## src/rtl/approx_mult_pkg.sv

```systemverilog
// Shared definitions for the approximate-multiplier error monitor.
//   mon_state_t : monitor FSM states
//   DEF_WIDTH   : default operand width
//   abs_err()   : signed error (exact - apx) and its magnitude. It works at a fixed
//                 wide width, and callers slice the result down to their own product width.
package approx_mult_pkg;

  localparam int DEF_WIDTH  = 8;
  localparam int MAX_PROD_W = 32;

  typedef enum logic [1:0] {
    ACCUM  = 2'd0,
    DRAIN  = 2'd1,
    REPORT = 2'd2
  } mon_state_t;

  typedef struct packed {
    logic signed [MAX_PROD_W:0] err;
    logic [MAX_PROD_W-1:0]      mag;
  } err_res_t;

  function automatic err_res_t abs_err(input logic [MAX_PROD_W-1:0] exact,
                                       input logic [MAX_PROD_W-1:0] apx);
    err_res_t r;
    r.err = $signed({1'b0, exact}) - $signed({1'b0, apx});
    r.mag = r.err[MAX_PROD_W] ? MAX_PROD_W'(-r.err) : r.err[MAX_PROD_W-1:0];
    return r;
  endfunction

endpackage

```

## src/rtl/approx_err_datapath.sv

```systemverilog
// Two-stage error pipeline with no handshake.
//   S1 registers the exact product x*y and z_apx.
//   S2 registers the signed error, the magnitude and the error flag.
// Ports: clk/rst (async active-high), flush (drops in-flight valids), accept (load S1),
//        x/y/z_apx sample, v1/v2 stage valids, err/mag/neq S2 results.
module approx_err_datapath
  import approx_mult_pkg::*;
#(
  parameter int WIDTH = DEF_WIDTH
) (
  input  logic                    clk,
  input  logic                    rst,
  input  logic                    flush,
  input  logic                    accept,
  input  logic [WIDTH-1:0]        x,
  input  logic [WIDTH-1:0]        y,
  input  logic [2*WIDTH-1:0]      z_apx,
  output logic                    v1,
  output logic                    v2,
  output logic signed [2*WIDTH:0] err,
  output logic [2*WIDTH-1:0]      mag,
  output logic                    neq
);

  logic [2*WIDTH-1:0] exact_q;
  logic [2*WIDTH-1:0] apx_q;
  err_res_t           res;
  logic               unused_mag_hi;

  always_comb res = abs_err(MAX_PROD_W'(exact_q), MAX_PROD_W'(apx_q));

  // The upper magnitude bits are always zero, because |err| fits in 2*WIDTH bits.
  assign unused_mag_hi = |res.mag[MAX_PROD_W-1:2*WIDTH];

  always_ff @(posedge clk or posedge rst) begin
    if (rst) begin
      v1      <= 1'b0;
      v2      <= 1'b0;
      exact_q <= '0;
      apx_q   <= '0;
      err     <= '0;
      mag     <= '0;
      neq     <= 1'b0;
    end else begin
      v1 <= accept & ~flush;
      v2 <= v1 & ~flush;
      if (accept) begin
        exact_q <= {{WIDTH{1'b0}}, x} * {{WIDTH{1'b0}}, y};
        apx_q   <= z_apx;
      end
      if (v1) begin
        err <= res.err[2*WIDTH:0];
        mag <= res.mag[2*WIDTH-1:0];
        neq <= (res.err != '0);
      end
    end
  end

endmodule

```

## src/rtl/approx_mult_err_monitor.sv

```systemverilog
// Collects per-window error statistics for an approximate WIDTHxWIDTH multiplier.
// Ports: clk, rst (async active-high), clear (abort the current window),
//        in_valid/in_ready with x, y, z_apx for the sample stream,
//        out_valid/out_ready with sum_abs, sum_err, max_abs, err_cnt for the window report.
// state  | meaning
// ACCUM  | accepting samples until WINDOW have been taken
// DRAIN  | no new samples; waits for the pipeline and the accumulate step to empty
// REPORT | statistics are held on the outputs until out_ready
module approx_mult_err_monitor
  import approx_mult_pkg::*;
#(
  parameter int WIDTH  = DEF_WIDTH,
  parameter int WINDOW = 256,
  localparam int CNT_W = $clog2(WINDOW + 1)
) (
  input  logic                          clk,
  input  logic                          rst,
  input  logic                          clear,
  input  logic                          in_valid,
  output logic                          in_ready,
  input  logic [WIDTH-1:0]              x,
  input  logic [WIDTH-1:0]              y,
  input  logic [2*WIDTH-1:0]            z_apx,
  output logic                          out_valid,
  input  logic                          out_ready,
  output logic [2*WIDTH+CNT_W-1:0]      sum_abs,
  output logic signed [2*WIDTH+CNT_W:0] sum_err,
  output logic [2*WIDTH-1:0]            max_abs,
  output logic [CNT_W-1:0]              err_cnt
);

  localparam int PW = 2 * WIDTH;
  localparam logic [CNT_W-1:0] LAST_SMP = CNT_W'(WINDOW - 1);

  mon_state_t                  state_q, state_d;
  logic                        rdy_q;
  logic                        accept;
  logic                        v1, v2, neq;
  logic signed [PW:0]          err;
  logic [PW-1:0]               mag;
  logic                        latch_out, rpt_done, zero_acc;
  logic [CNT_W-1:0]            smp_cnt;
  logic [PW+CNT_W-1:0]         sum_abs_acc;
  logic signed [PW+CNT_W:0]    sum_err_acc;
  logic [PW-1:0]               max_abs_acc;
  logic [CNT_W-1:0]            err_cnt_acc;

  // rdy_q keeps in_ready low while rst is asserted, even though the state is ACCUM.
  assign in_ready  = rdy_q & (state_q == ACCUM) & ~clear;
  assign accept    = in_valid & in_ready;
  assign out_valid = (state_q == REPORT);

  approx_err_datapath #(.WIDTH(WIDTH)) u_dp (
    .clk    (clk),
    .rst    (rst),
    .flush  (clear),
    .accept (accept),
    .x      (x),
    .y      (y),
    .z_apx  (z_apx),
    .v1     (v1),
    .v2     (v2),
    .err    (err),
    .mag    (mag),
    .neq    (neq)
  );

  always_comb begin
    state_d   = state_q;
    latch_out = 1'b0;
    rpt_done  = 1'b0;
    case (state_q)
      ACCUM:  if (accept && smp_cnt == LAST_SMP) state_d = DRAIN;
      DRAIN:  if (!v1 && !v2) begin
                state_d   = REPORT;
                latch_out = 1'b1;
              end
      REPORT: if (out_ready) begin
                state_d  = ACCUM;
                rpt_done = 1'b1;
              end
      default: state_d = ACCUM;
    endcase
    if (clear) begin
      state_d   = ACCUM;
      latch_out = 1'b0;
      rpt_done  = 1'b0;
    end
    zero_acc = clear | rpt_done;
  end

  always_ff @(posedge clk or posedge rst) begin
    if (rst) begin
      state_q <= ACCUM;
      rdy_q   <= 1'b0;
    end else begin
      state_q <= state_d;
      rdy_q   <= 1'b1;
    end
  end

  always_ff @(posedge clk or posedge rst) begin
    if (rst) begin
      smp_cnt     <= '0;
      sum_abs_acc <= '0;
      sum_err_acc <= '0;
      max_abs_acc <= '0;
      err_cnt_acc <= '0;
      sum_abs     <= '0;
      sum_err     <= '0;
      max_abs     <= '0;
      err_cnt     <= '0;
    end else if (zero_acc) begin
      smp_cnt     <= '0;
      sum_abs_acc <= '0;
      sum_err_acc <= '0;
      max_abs_acc <= '0;
      err_cnt_acc <= '0;
      if (clear) begin
        sum_abs <= '0;
        sum_err <= '0;
        max_abs <= '0;
        err_cnt <= '0;
      end
    end else begin
      if (accept) smp_cnt <= smp_cnt + CNT_W'(1);
      if (v2) begin
        sum_abs_acc <= sum_abs_acc + {{CNT_W{1'b0}}, mag};
        sum_err_acc <= sum_err_acc + {{CNT_W{err[PW]}}, err};
        if (mag > max_abs_acc) max_abs_acc <= mag;
        err_cnt_acc <= err_cnt_acc + CNT_W'(neq);
      end
      if (latch_out) begin
        sum_abs <= sum_abs_acc;
        sum_err <= sum_err_acc;
        max_abs <= max_abs_acc;
        err_cnt <= err_cnt_acc;
      end
    end
  end

endmodule

```

## config.mk

```make
export PLATFORM = asap7
export DESIGN_NAME = approx_mult_err_monitor
export DESIGN_NICKNAME = d
export VERILOG_FILES = /design/src/rtl/approx_mult_pkg.sv /design/src/rtl/approx_err_datapath.sv /design/src/rtl/approx_mult_err_monitor.sv
export SDC_FILE = /design/constraint.sdc
export NUM_CORES = 1
export LEC_CHECK = 0
export CORE_MARGIN = 2.5
export CORE_UTILIZATION = 55
export CORNER = TC
export DETAILED_ROUTE_END_ITERATION = 8
export DONT_BUFFER_PORTS = 1
export PLACE_DENSITY = 0.75
export SLEW_MARGIN = 40
export SYNTH_ARGS = -nofsm -noshare
export SYNTH_HDL_FRONTEND = slang
export SYNTH_SLANG_ARGS = --single-unit
```

## constraint.sdc

```tcl
# times in ps, capacitances in fF
create_clock -name clk -period 1070 [get_ports clk]
set_clock_uncertainty 15 [all_clocks]
set_input_delay 321 -clock clk [delete_from_list [all_inputs] [get_ports clk]]
set_output_delay 321 -clock clk [all_outputs]
set_load 5 [all_outputs]
```

==> results.sh, run 1 <==
export IMPL_critPathKind="in2reg"
export IMPL_wl_um=4240
export IMPL_setup_ws_ps=197
export IMPL_switchingPower_mw=0.358
export IMPL_first_iter_violations=344
export IMPL_synthCells=1552
export IMPL_clk_pin_slew_ps=16
export IMPL_synth_comb_area_leader="compound AO/OA/AOI/OAI gates"
export IMPL_syn_avg_cell_area_um2=0.145
export IMPL_num_rows=74
export IMPL_power_internal_mw=0.612
export IMPL_cts_buffers=29
export IMPL_tightest_slew_ps=179
export IMPL_p_clk_share_pct=24.5
export IMPL_finalCritPeriodShare_pct=81.5
export IMPL_path_max_fanout=10
export IMPL_timing_fmax_ghz=1.15
export IMPL_slew_headroom_pct=44.1
export IMPL_clk_latency_ps=104
export IMPL_placed_area_um2=235
export IMPL_min_from="sum_abs[7]"
export IMPL_cts_num_sinks=231
export IMPL_timing_rr_start="u_dp.apx_q[1]"
export IMPL_yosys_area_share_adder_pct=6.98
export IMPL_htree_levels=1
export IMPL_pre_cts_slack_ps=91.9
export IMPL_fin_area_um2=245
export IMPL_wl_per_cell_um=2.23
export IMPL_boundaryPins=115
export IMPL_cts_path_max_buffers=3
export IMPL_clockRootBuffer="BUFx4"
export IMPL_cap_violations=0
export IMPL_syn_to_final_growth_pct=8.97
export IMPL_grt_pass1_vias=12800
export IMPL_core_area_um2=404
export IMPL_ys_warn_count=1
export IMPL_netlist_area_um2=225
export IMPL_remaining_drc_errors=0
export IMPL_cts_setup_buffers=0
export IMPL_drtPass1Iterations=4
export IMPL_end_kind="flip-flop"
export IMPL_ctsResizeCount=0
export IMPL_yosysSeqAreaShare_pct=38.9
export IMPL_min_path_type="reg2reg"
export IMPL_p_per_area_nw_per_um2=3950
export IMPL_regArea_um2=87.6
export IMPL_yosysUniqueCellTypes=46
export IMPL_synth_top_cell_by_area="DFFASRHQNx1"
export IMPL_synthSimpleGateAreaFrac_pct=16.7
export IMPL_synth_compound_area_share_pct=19.0
export IMPL_nets=1814
export IMPL_drv_slew=0
export IMPL_grt_usage_pct=7.77
export IMPL_die_x_um=25.2
export IMPL_yosysMostFrequentCell="DFFASRHQNx1"
export IMPL_hold_viol_final=0
export IMPL_portBuffers=0
export IMPL_critPathLaunchType="input port"
export IMPL_dpl_hpwl_um=3170
export IMPL_grt_pass1_wl_um=6700
export IMPL_seq_power_share_pct=27.7
export IMPL_gp_congestion=0.563
export IMPL_peakVddDrop_uv=1420
export IMPL_ant_nets=0
export IMPL_setup_viol_count_final=0
export IMPL_crit_start="x[1]"
export IMPL_synth_top_cell_area_share_pct=38.9
export IMPL_synth_common_cells="DFFASRHQNx1 (231), INVx1 (201), AND2x2 (124)"
export IMPL_drive_gt1_share_pct=32.7
export IMPL_synth_ff_type="DFFASRHQNx1"
export IMPL_cp_required_ps=1133
export IMPL_nFillCells=2034
export IMPL_power_frac_comb_pct=47.8
export IMPL_hold_buffers=0
export IMPL_tritoncts="built"
export IMPL_ys_async_sr_fraction_pct=100
export IMPL_crit_arrival_ps=936
export IMPL_yosys_top_cells_area="DFFASRHQNx1 (39%), XNOR2x2 (8.0%), OAI22x1 (5.3%), AND2x2 (4.8%), INVx1 (3.9%)"
export IMPL_start_util_pct=55.8
export IMPL_min_period_ps=873
export IMPL_ys_ff_latch=231
export IMPL_diodes=0
export IMPL_status="finished, final reports clean"
export IMPL_grt_overflow=0
export IMPL_yosys_area_share_xor_xnor_pct=11.2
export IMPL_multiInputGateArea_um2=121
export IMPL_final_core_util_pct=60.8
export IMPL_vias=14200
export IMPL_routed_via_density=7.44
export IMPL_die_area_um2=637
export IMPL_p_sw_share_pct=36.9
export IMPL_tns_ps=0
export IMPL_rsz0062_at_grt="no"
export IMPL_p_leak_nw=171
export IMPL_grt_max_degree=147
export IMPL_die_h_um=25.2
[state kept, by name (all words and copies together) (netlist names), 2 cells and up]
register / count
max_abs: 16
err_cnt_acc: 9
u_dp.err: 16
sum_err_acc: 26
smp_cnt: 9
err_cnt: 9
state_q: 2
u_dp.mag: 16
u_dp.apx_q: 16
sum_err: 26
u_dp.exact_q: 16
sum_abs_acc: 25
max_abs_acc: 16
sum_abs: 25
[logic make-up (layout without fill, tap and decap cells)]
group | after synthesis | count (layout)
adder cells (fa/ha/maj) | 97 | 97
XOR/XNOR | 157 | 157
flip-flops | 231 | 231
buffers and inverters | 302 | 277
AND/OR/NAND/NOR | 416 | 416
AO/OA/AOI/OAI | 348 | 348
other | 1 | 232
[worst max-delay path, cell delays in order]
cell	delay, ps
AND2x2	23
AND3x1	33
FAx1	69
XOR2x2	48
FAx1	39
INVx1	19
FAx1	22
INVx1	17
FAx1	26
INVx1	21
FAx1	30
MAJx2	39
MAJx2	32
MAJx2	30
MAJx2	34
OA21x2	27
OA21x2	24
OAI22x1	18
AO21x1	25
AOI211x1	20
AOI21x1	17
[power by group through the flow]
stage | logic (mW) | clock network, mW | registers, mW
finish | 0.463 | 0.238 | 0.269
global route | 0.483 | 0.250 | 0.272
CTS | 0.462 | 0.240 | 0.269
detailed placement | 0.461 | 0 | 0.273
global placement | 0.454 | 0 | 0.272
floorplan | 0.444 | 0 | 0.252
[final timing paths]
check	end	slack, ps	cells after the start
min reg2reg	sum_abs[7]	42	1
min	sum_abs[7]	42	1
max	u_dp.exact_q[15]	197	21
max in group asynchronous	err_cnt_acc[7]	675	3
min in group asynchronous	sum_err[4]	189	1
max reg2reg	u_dp.mag[15]	395	18
[placed cells by master, fill, tap and decap left out, types with 7 or more instances in the layout]
| master | count |
|---|---|
| AO21x1 | 66 |
| OA211x2 | 40 |
| AO221x1 | 13 |
| OAI21x1 | 34 |
| OA21x2 | 57 |
| BUFx8 | 34 |
| AND4x1 | 15 |
| DFFASRHQNx1 | 231 |
| TIEHIx1 | 232 |
| NOR2x1 | 27 |
| OR3x1 | 40 |
| NAND2x1 | 81 |
| XOR2x2 | 45 |
| AND3x1 | 66 |
| AND2x2 | 124 |
| BUFx10 | 8 |
| XNOR2x2 | 112 |
| MAJx2 | 56 |
| AOI21x1 | 17 |
| AO22x1 | 9 |
| BUFx2 | 7 |
| OAI22x1 | 82 |
| INVx1 | 198 |
| OR2x2 | 37 |
| OR5x1 | 7 |
| AOI211x1 | 7 |
| FAx1 | 41 |
[final cells by class]
type / count / area share [%]
Inverter: 203 / 3.67
Sequential cell: 231 / 35.7
Tap cell: 148 / 1.76
Multi-Input combinational cell: 1018 / 49.5
Tie cell: 232 / 4.13
Clock inverter: 3 / 0.208
Clock buffer: 50 / 3.26
Timing Repair Buffer: 21 / 1.81
[layer usage]
layer | global-route usage [%] | vias up | wire, µm
M7 | 0 | - | 0
M6 | 0 | 0 | 4
M5 | 1.42 | 4 | 99
M2 | 17.7 | 8122 | 1550
M1 | - | 5212 | -
M3 | 16.3 | 726 | 2190
M4 | 2.32 | 113 | 402
[per-stage QoR]
step | std cells | power, mW | hold slack (ps)
floorplan | 1783 | 0.695 | 40.8
global placement | 1841 | 0.726 | 42.4
detailed placement | 1848 | 0.734 | 42.5
CTS | 1901 | 0.970 | 42.4
global route | 1906 | 1.00 | 43.4
finish | 1906 | 0.970 | 41.9
Note: power is estimated with default switching activity, not from simulation.
==> run 2: changes to the inputs <==
==> constraint.sdc (replaced) <==
# times in ps, capacitances in fF
create_clock -name clk -period 900 [get_ports clk]
set_clock_uncertainty 15 [all_clocks]
set_input_delay 270 -clock clk [delete_from_list [all_inputs] [get_ports clk]]
set_output_delay 270 -clock clk [all_outputs]
set_load 5 [all_outputs]
==> run 2 against run 1 <==
  * Critical path type unchanged
  * Design area is essentially flat
  * Combinational power up 20%
  * Sequential cell count unchanged
  * Utilization barely moved
==> results.sh, run 2 (synthesis gave the netlist of run 1 again) <==
export IMPL_htree_levels=1
export IMPL_crit_arrival_ps=851
export IMPL_remaining_drc_errors=0
export IMPL_slew_headroom_pct=39.3
export IMPL_timing_rr_start="u_dp.apx_q[1]"
export IMPL_clockRootBuffer="BUFx4"
export IMPL_hold_viol_final=0
export IMPL_die_h_um=25.2
export IMPL_final_common_cell="TIEHIx1"
export IMPL_regArea_um2=87.6
export IMPL_die_area_um2=637
export IMPL_p_clk_share_pct=22.9
export IMPL_num_rows=74
export IMPL_drive_gt1_share_pct=32.8
export IMPL_diodes=0
export IMPL_wl_um=4220
export IMPL_cts_num_sinks=231
export IMPL_timing_fmax_ghz=1.26
export IMPL_min_path_type="reg2reg"
export IMPL_cp_required_ps=960
export IMPL_grt_usage_pct=7.82
export IMPL_peakVddDrop_uv=1720
export IMPL_ctsResizeCount=0
export IMPL_end_kind="flip-flop"
export IMPL_min_period_ps=791
export IMPL_power_frac_comb_pct=48.9
export IMPL_grt_pass1_vias=12900
export IMPL_min_to="sum_abs[24]"
export IMPL_reg_largest_list="sum_err x26, sum_err_acc x26"
export IMPL_path_max_fanout=8
export IMPL_core_area_um2=404
export IMPL_worstReg2RegEnd="u_dp.mag[4]"
export IMPL_cts_buffers=28
export IMPL_seq_power_share_pct=28.2
export IMPL_die_x_um=25.2
export IMPL_grt_overflow=0
export IMPL_rsz0062_at_grt="no"
export IMPL_tightest_slew_ps=194
export IMPL_boundaryPins=115
export IMPL_setup_viol_count_final=0
export IMPL_path_cells="AND2x4 -> AND3x4 -> FAx1 -> XOR2x2 -> FAx1 -> INVx1 -> FAx1 -> INVx1 -> FAx1 -> INVx1 -> FAx1 -> MAJx2 -> MAJx2 -> MAJx2 -> MAJx2 -> OA21x2 -> OA21x2 -> OAI22x1 -> AO21x1 -> AOI211x1 -> AOI21x1"
export IMPL_cp_common_cell="FAx1"
export IMPL_cts_path_max_buffers=3
export IMPL_critPathKind="in2reg"
export IMPL_ant_nets=0
export IMPL_nFillCells=2044
export IMPL_drv_slew=0
export IMPL_p_sw_share_pct=36.9
export IMPL_finalCritPeriodShare_pct=87.9
export IMPL_first_iter_violations=334
export IMPL_portBuffers=0
export IMPL_start_util_pct=55.8
export IMPL_clk_latency_ps=105
export IMPL_fin_area_um2=245
export IMPL_dpl_hpwl_um=3170
export IMPL_vias=14300
export IMPL_hold_buffers=0
export IMPL_grt_pass1_wl_um=6770
export IMPL_switchingPower_mw=0.419
export IMPL_p_per_area_nw_per_um2=4630
export IMPL_syn_to_final_growth_pct=8.94
export IMPL_cap_violations=0
export IMPL_status="finished, final reports clean"
export IMPL_routed_via_density=7.47
export IMPL_grt_max_degree=151
export IMPL_wl_per_cell_um=2.21
export IMPL_holdPathStages=1
export IMPL_p_leak_nw=171
export IMPL_r2r_setup_slack_ps=224
export IMPL_nets=1822
export IMPL_power_internal_mw=0.717
export IMPL_tritoncts="built"
export IMPL_critPathMaxStageDelay_ps=60
export IMPL_p_total_mw=1.14
export IMPL_drtPass1Iterations=4
export IMPL_min_from="sum_abs[24]"
export IMPL_multiInputGateArea_um2=122
export IMPL_r2r_cells=18
export IMPL_placed_area_um2=235
export IMPL_clk_pin_slew_ps=16
export IMPL_final_cell_mix="TIEHIx1 (232), DFFASRHQNx1 (231), INVx1 (198), AND2x2 (123), XNOR2x2 (112)"
export IMPL_gp_congestion=0.564
export IMPL_cts_setup_buffers=0
export IMPL_slowest_stage="FAx1"
export IMPL_critPathLaunchType="input port"
## run 2: cell types whose count changed in the layout (fill, tap and decap cells not counted), sizes merged
cell     change
BUF          +5
CKINVDC      -1
INV          -1
## run 2: area by class of cell
class | instances | area share (%)
Sequential cell | 231 | 35.7
Inverter | 203 | 3.68
Tie cell | 232 | 4.14
Clock inverter | 1 | 0.0297
Clock buffer | 46 | 3.00
Multi-Input combinational cell | 1018 | 49.6
Tap cell | 148 | 1.76
Timing Repair Buffer | 30 | 2.13
## run 2: worst max-delay path: cells and delay by family
kind                     cells  cell delay (ps)
buffers and inverters        3               56
XOR/XNOR                     1               49
AND/OR/NAND/NOR              2               47
AO/OA/AOI/OAI                6              130
adder cells (fa/ha/maj)      9              297
## run 2: layer usage
| metal | track usage [%] | vias up | wire length (µm) |
|---|---|---|---|
| M1 | - | 5222 | - |
| M2 | 18.0 | 8263 | 1580 |
| M3 | 16.3 | 668 | 2160 |
| M4 | 1.96 | 109 | 354 |
| M5 | 1.72 | 2 | 129 |
| M6 | 0 | 0 | 0 |
| M7 | 0 | - | 0 |
## run 2: worst max-delay path by stage
| stage | from | endpoint | slack, ps | cells past startpoint |
|---|---|---|---|---|
| 6_report | y[3] | u_dp.exact_q[15] | 109 | 21 |
| 5_1_grt | y[3] | u_dp.exact_q[15] | 89 | 21 |
| 4_1_cts | y[3] | u_dp.exact_q[15] | 110 | 21 |
| 3_5_place_dp | y[3] | u_dp.exact_q[15] | 3 | 21 |
| 3_3_place_gp | y[3] | u_dp.exact_q[15] | 8 | 21 |
| 2_1_floorplan | x[1] | u_dp.exact_q[15] | -13 | 22 |
## run 2: power groups by stage
stage	logic (mW)	registers, mW	clock network (mW)
3_5_place_dp	0.551	0.325	0
3_3_place_gp	0.545	0.323	0
2_1_floorplan	0.528	0.299	0
5_1_grt	0.579	0.324	0.274
4_1_cts	0.552	0.320	0.263
6_report	0.556	0.320	0.260
## run 2: per-stage QoR
step | hold slack [ps] | setup WS [ps] | std cells | TNS, ps | util [%]
6_report | 41.8 | 109 | 1909 | 0 | 60.8
5_1_grt | 43.2 | 88.8 | 1909 | 0 | 60.8
4_1_cts | 42.0 | 110 | 1900 | 0 | 60.1
3_5_place_dp | 42.2 | 3.21 | 1853 | 0 | 58.3
3_3_place_gp | 42.4 | 7.59 | 1847 | 0 | 58.1
2_1_floorplan | 40.8 | -12.8 | 1783 | -12.8 | -
==> run 3: changes to the inputs <==
--- a/config.mk
+++ b/config.mk
@@ -5,12 +5,14 @@
 export SDC_FILE = /design/constraint.sdc
 export NUM_CORES = 1
 export LEC_CHECK = 0
+export CELL_PAD_IN_SITES_DETAIL_PLACEMENT = 1
+export CELL_PAD_IN_SITES_GLOBAL_PLACEMENT = 2
 export CORE_MARGIN = 2.5
-export CORE_UTILIZATION = 55
+export CORE_UTILIZATION = 44
 export CORNER = TC
 export DETAILED_ROUTE_END_ITERATION = 8
 export DONT_BUFFER_PORTS = 1
-export PLACE_DENSITY = 0.75
+export PLACE_DENSITY = 0.84
 export SLEW_MARGIN = 40
 export SYNTH_ARGS = -nofsm -noshare
 export SYNTH_HDL_FRONTEND = slang
==> run 3 against run 2 <==
  * Design area fell by 0.83%
  * Worst hold slack gained 0.37 ps
  * Clock-buffer cell count is 29 lower
  * Global-route usage fell by 0.60 points
  * Clock power shrank 13%
  * Combinational power is essentially flat
  * Total power shrank 2.6%
  * Non-clock buffer count fell by 4
  * Wire length grew 10%
  * Sequential cell count is the same
  * Sequential power barely moved
  * Worst setup slack worse by 26 ps
  * Largest power group unchanged
==> results.sh, run 3 (synthesis gave the netlist of run 1 again) <==
export IMPL_die_area_um2=763
export IMPL_gp_congestion=0.546
export IMPL_hold_viol_final=0
export IMPL_multiInputGateArea_um2=122
export IMPL_wl_um=4650
export IMPL_min_path_type="reg2reg"
export IMPL_nets=1805
export IMPL_syn_to_final_growth_pct=8.04
export IMPL_dpl_hpwl_um=3570
export IMPL_rsz0062_at_grt="no"
export IMPL_grt_max_degree=68
export IMPL_p_leak_nw=168
export IMPL_r2r_setup_slack_ps=228
export IMPL_cts_setup_buffers=0
export IMPL_nFillCells=3130
export IMPL_remaining_drc_errors=0
export IMPL_num_rows=83
export IMPL_peakVddDrop_uv=1600
export IMPL_cts_num_sinks=231
export IMPL_timing_rr_start="u_dp.apx_q[1]"
export IMPL_diodes=0
export IMPL_min_period_ps=817
export IMPL_ant_nets=0
export IMPL_wl_per_cell_um=2.44
export IMPL_tritoncts="built"
export IMPL_core_area_um2=506
export IMPL_tightest_slew_ps=188
export IMPL_final_cell_mix="TIEHIx1 (232), DFFASRHQNx1 (231), INVx1 (199), AND2x2 (123), XNOR2x2 (112)"
export IMPL_clk_pin_slew_ps=16
export IMPL_reg_largest_list="sum_err x26, sum_err_acc x26"
export IMPL_ctsResizeCount=0
export IMPL_drive_gt1_share_pct=31.8
export IMPL_crit_end="u_dp.exact_q[15]"
export IMPL_routed_via_density=7.36
export IMPL_p_per_area_nw_per_um2=4550
export IMPL_r2r_cells=18
export IMPL_min_from="sum_err_acc[25]"
export IMPL_start_util_pct=44.5
export IMPL_status="finished, final reports clean"
export IMPL_grt_pass1_vias=13400
export IMPL_slew_headroom_pct=41.1
export IMPL_critPathLaunchType="input port"
export IMPL_hold_slack_ps=42.1
export IMPL_end_kind="flip-flop"
export IMPL_htree_levels=1
export IMPL_grt_pass1_wl_um=7340
export IMPL_p_total_mw=1.11
export IMPL_grt_overflow=0
export IMPL_grt_usage_pct=7.23
export IMPL_portBuffers=0
export IMPL_cap_violations=0
export IMPL_cts_path_max_buffers=3
export IMPL_holdPathStages=1
export IMPL_critPathKind="in2reg"
export IMPL_clk_latency_ps=85
export IMPL_vias=14000
export IMPL_crit_start="x[1]"
export IMPL_die_x_um=27.6
export IMPL_clockRootBuffer="BUFx8"
export IMPL_hold_buffers=0
export IMPL_worstReg2RegEnd="u_dp.mag[9]"
export IMPL_setup_viol_count_final=0
export IMPL_first_iter_violations=313
export IMPL_boundaryPins=115
export IMPL_finalCritPeriodShare_pct=90.8
export IMPL_timing_fmax_ghz=1.22
export IMPL_cts_buffers=15
export IMPL_cp_required_ps=942
export IMPL_final_common_cell="TIEHIx1"
export IMPL_drtPass1Iterations=3
export IMPL_die_h_um=27.6
export IMPL_path_max_fanout=10
export IMPL_crit_arrival_ps=860
export IMPL_drv_slew=0
export IMPL_regArea_um2=87.6
run 3: cell types whose count changed in the layout (fill, tap and decap cells not counted), sizes merged:
cell     change
BUF         -33
INV          +6
CKINVDC      +1
run 3: cell type report:
type	instances	area share (%)
Tie cell	232	4.17
Tap cell	166	1.99
Multi-Input combinational cell	1018	50.0
Sequential cell	231	36.0
Clock buffer	17	1.90
Inverter	203	3.71
Timing Repair Buffer	26	1.85
Clock inverter	8	0.413
run 3: worst min path at each step:
stage                  end  slack [ps]
2_1_floorplan  sum_err[11]          41
3_3_place_gp   max_abs[12]          42
3_5_place_dp    sum_err[9]          42
4_1_cts        sum_err[25]          42
5_1_grt        sum_err[25]          43
6_report       sum_err[25]          42
run 3: worst max-delay path: stages:
cell and delay, ps:
AND2x4 19, AND3x4 28, FAx1 63, XOR2x2 50
FAx1 40, INVx1 17, FAx1 19, INVx1 19
FAx1 23, INVx1 20, FAx1 26, MAJx2 36
MAJx2 31, MAJx2 30, MAJx2 33, OA21x2 26
OA21x2 24, OAI22x1 18, AO21x1 25, AOI211x1 21
AOI21x1 18
run 3: layer usage:
layer	GRT usage, %	wire (µm)	vias to the layer above
M5	1.29	111	0
M6	0	0	0
M4	1.75	305	80
M2	16.5	1820	8244
M7	0	0	-
M3	15.4	2400	491
M1	-	-	5179
run 3: power breakdown:
part | switching, mW | leakage [nW] | internal [mW]
clock network | 0.113 | 8.13 | 0.113
logic | 0.252 | 125 | 0.307
registers | 0.0673 | 35.1 | 0.254
total | 0.432 | 168 | 0.674
run 3: metrics by stage:
stage / setup TNS [ps] / setup slack (ps) / utilization (%) / area, µm² / std cells
finish: 0 / 82.8 / 48.1 / 243 / 1901
global route: 0 / 62.3 / 48.1 / 243 / 1901
CTS: 0 / 81.8 / 47.9 / 242 / 1898
detailed placement: -6.30 / -6.30 / 46.8 / 237 / 1873
global placement: 0 / 7.61 / 46.4 / 235 / 1866
floorplan: -12.8 / -12.8 / - / 236 / 1783
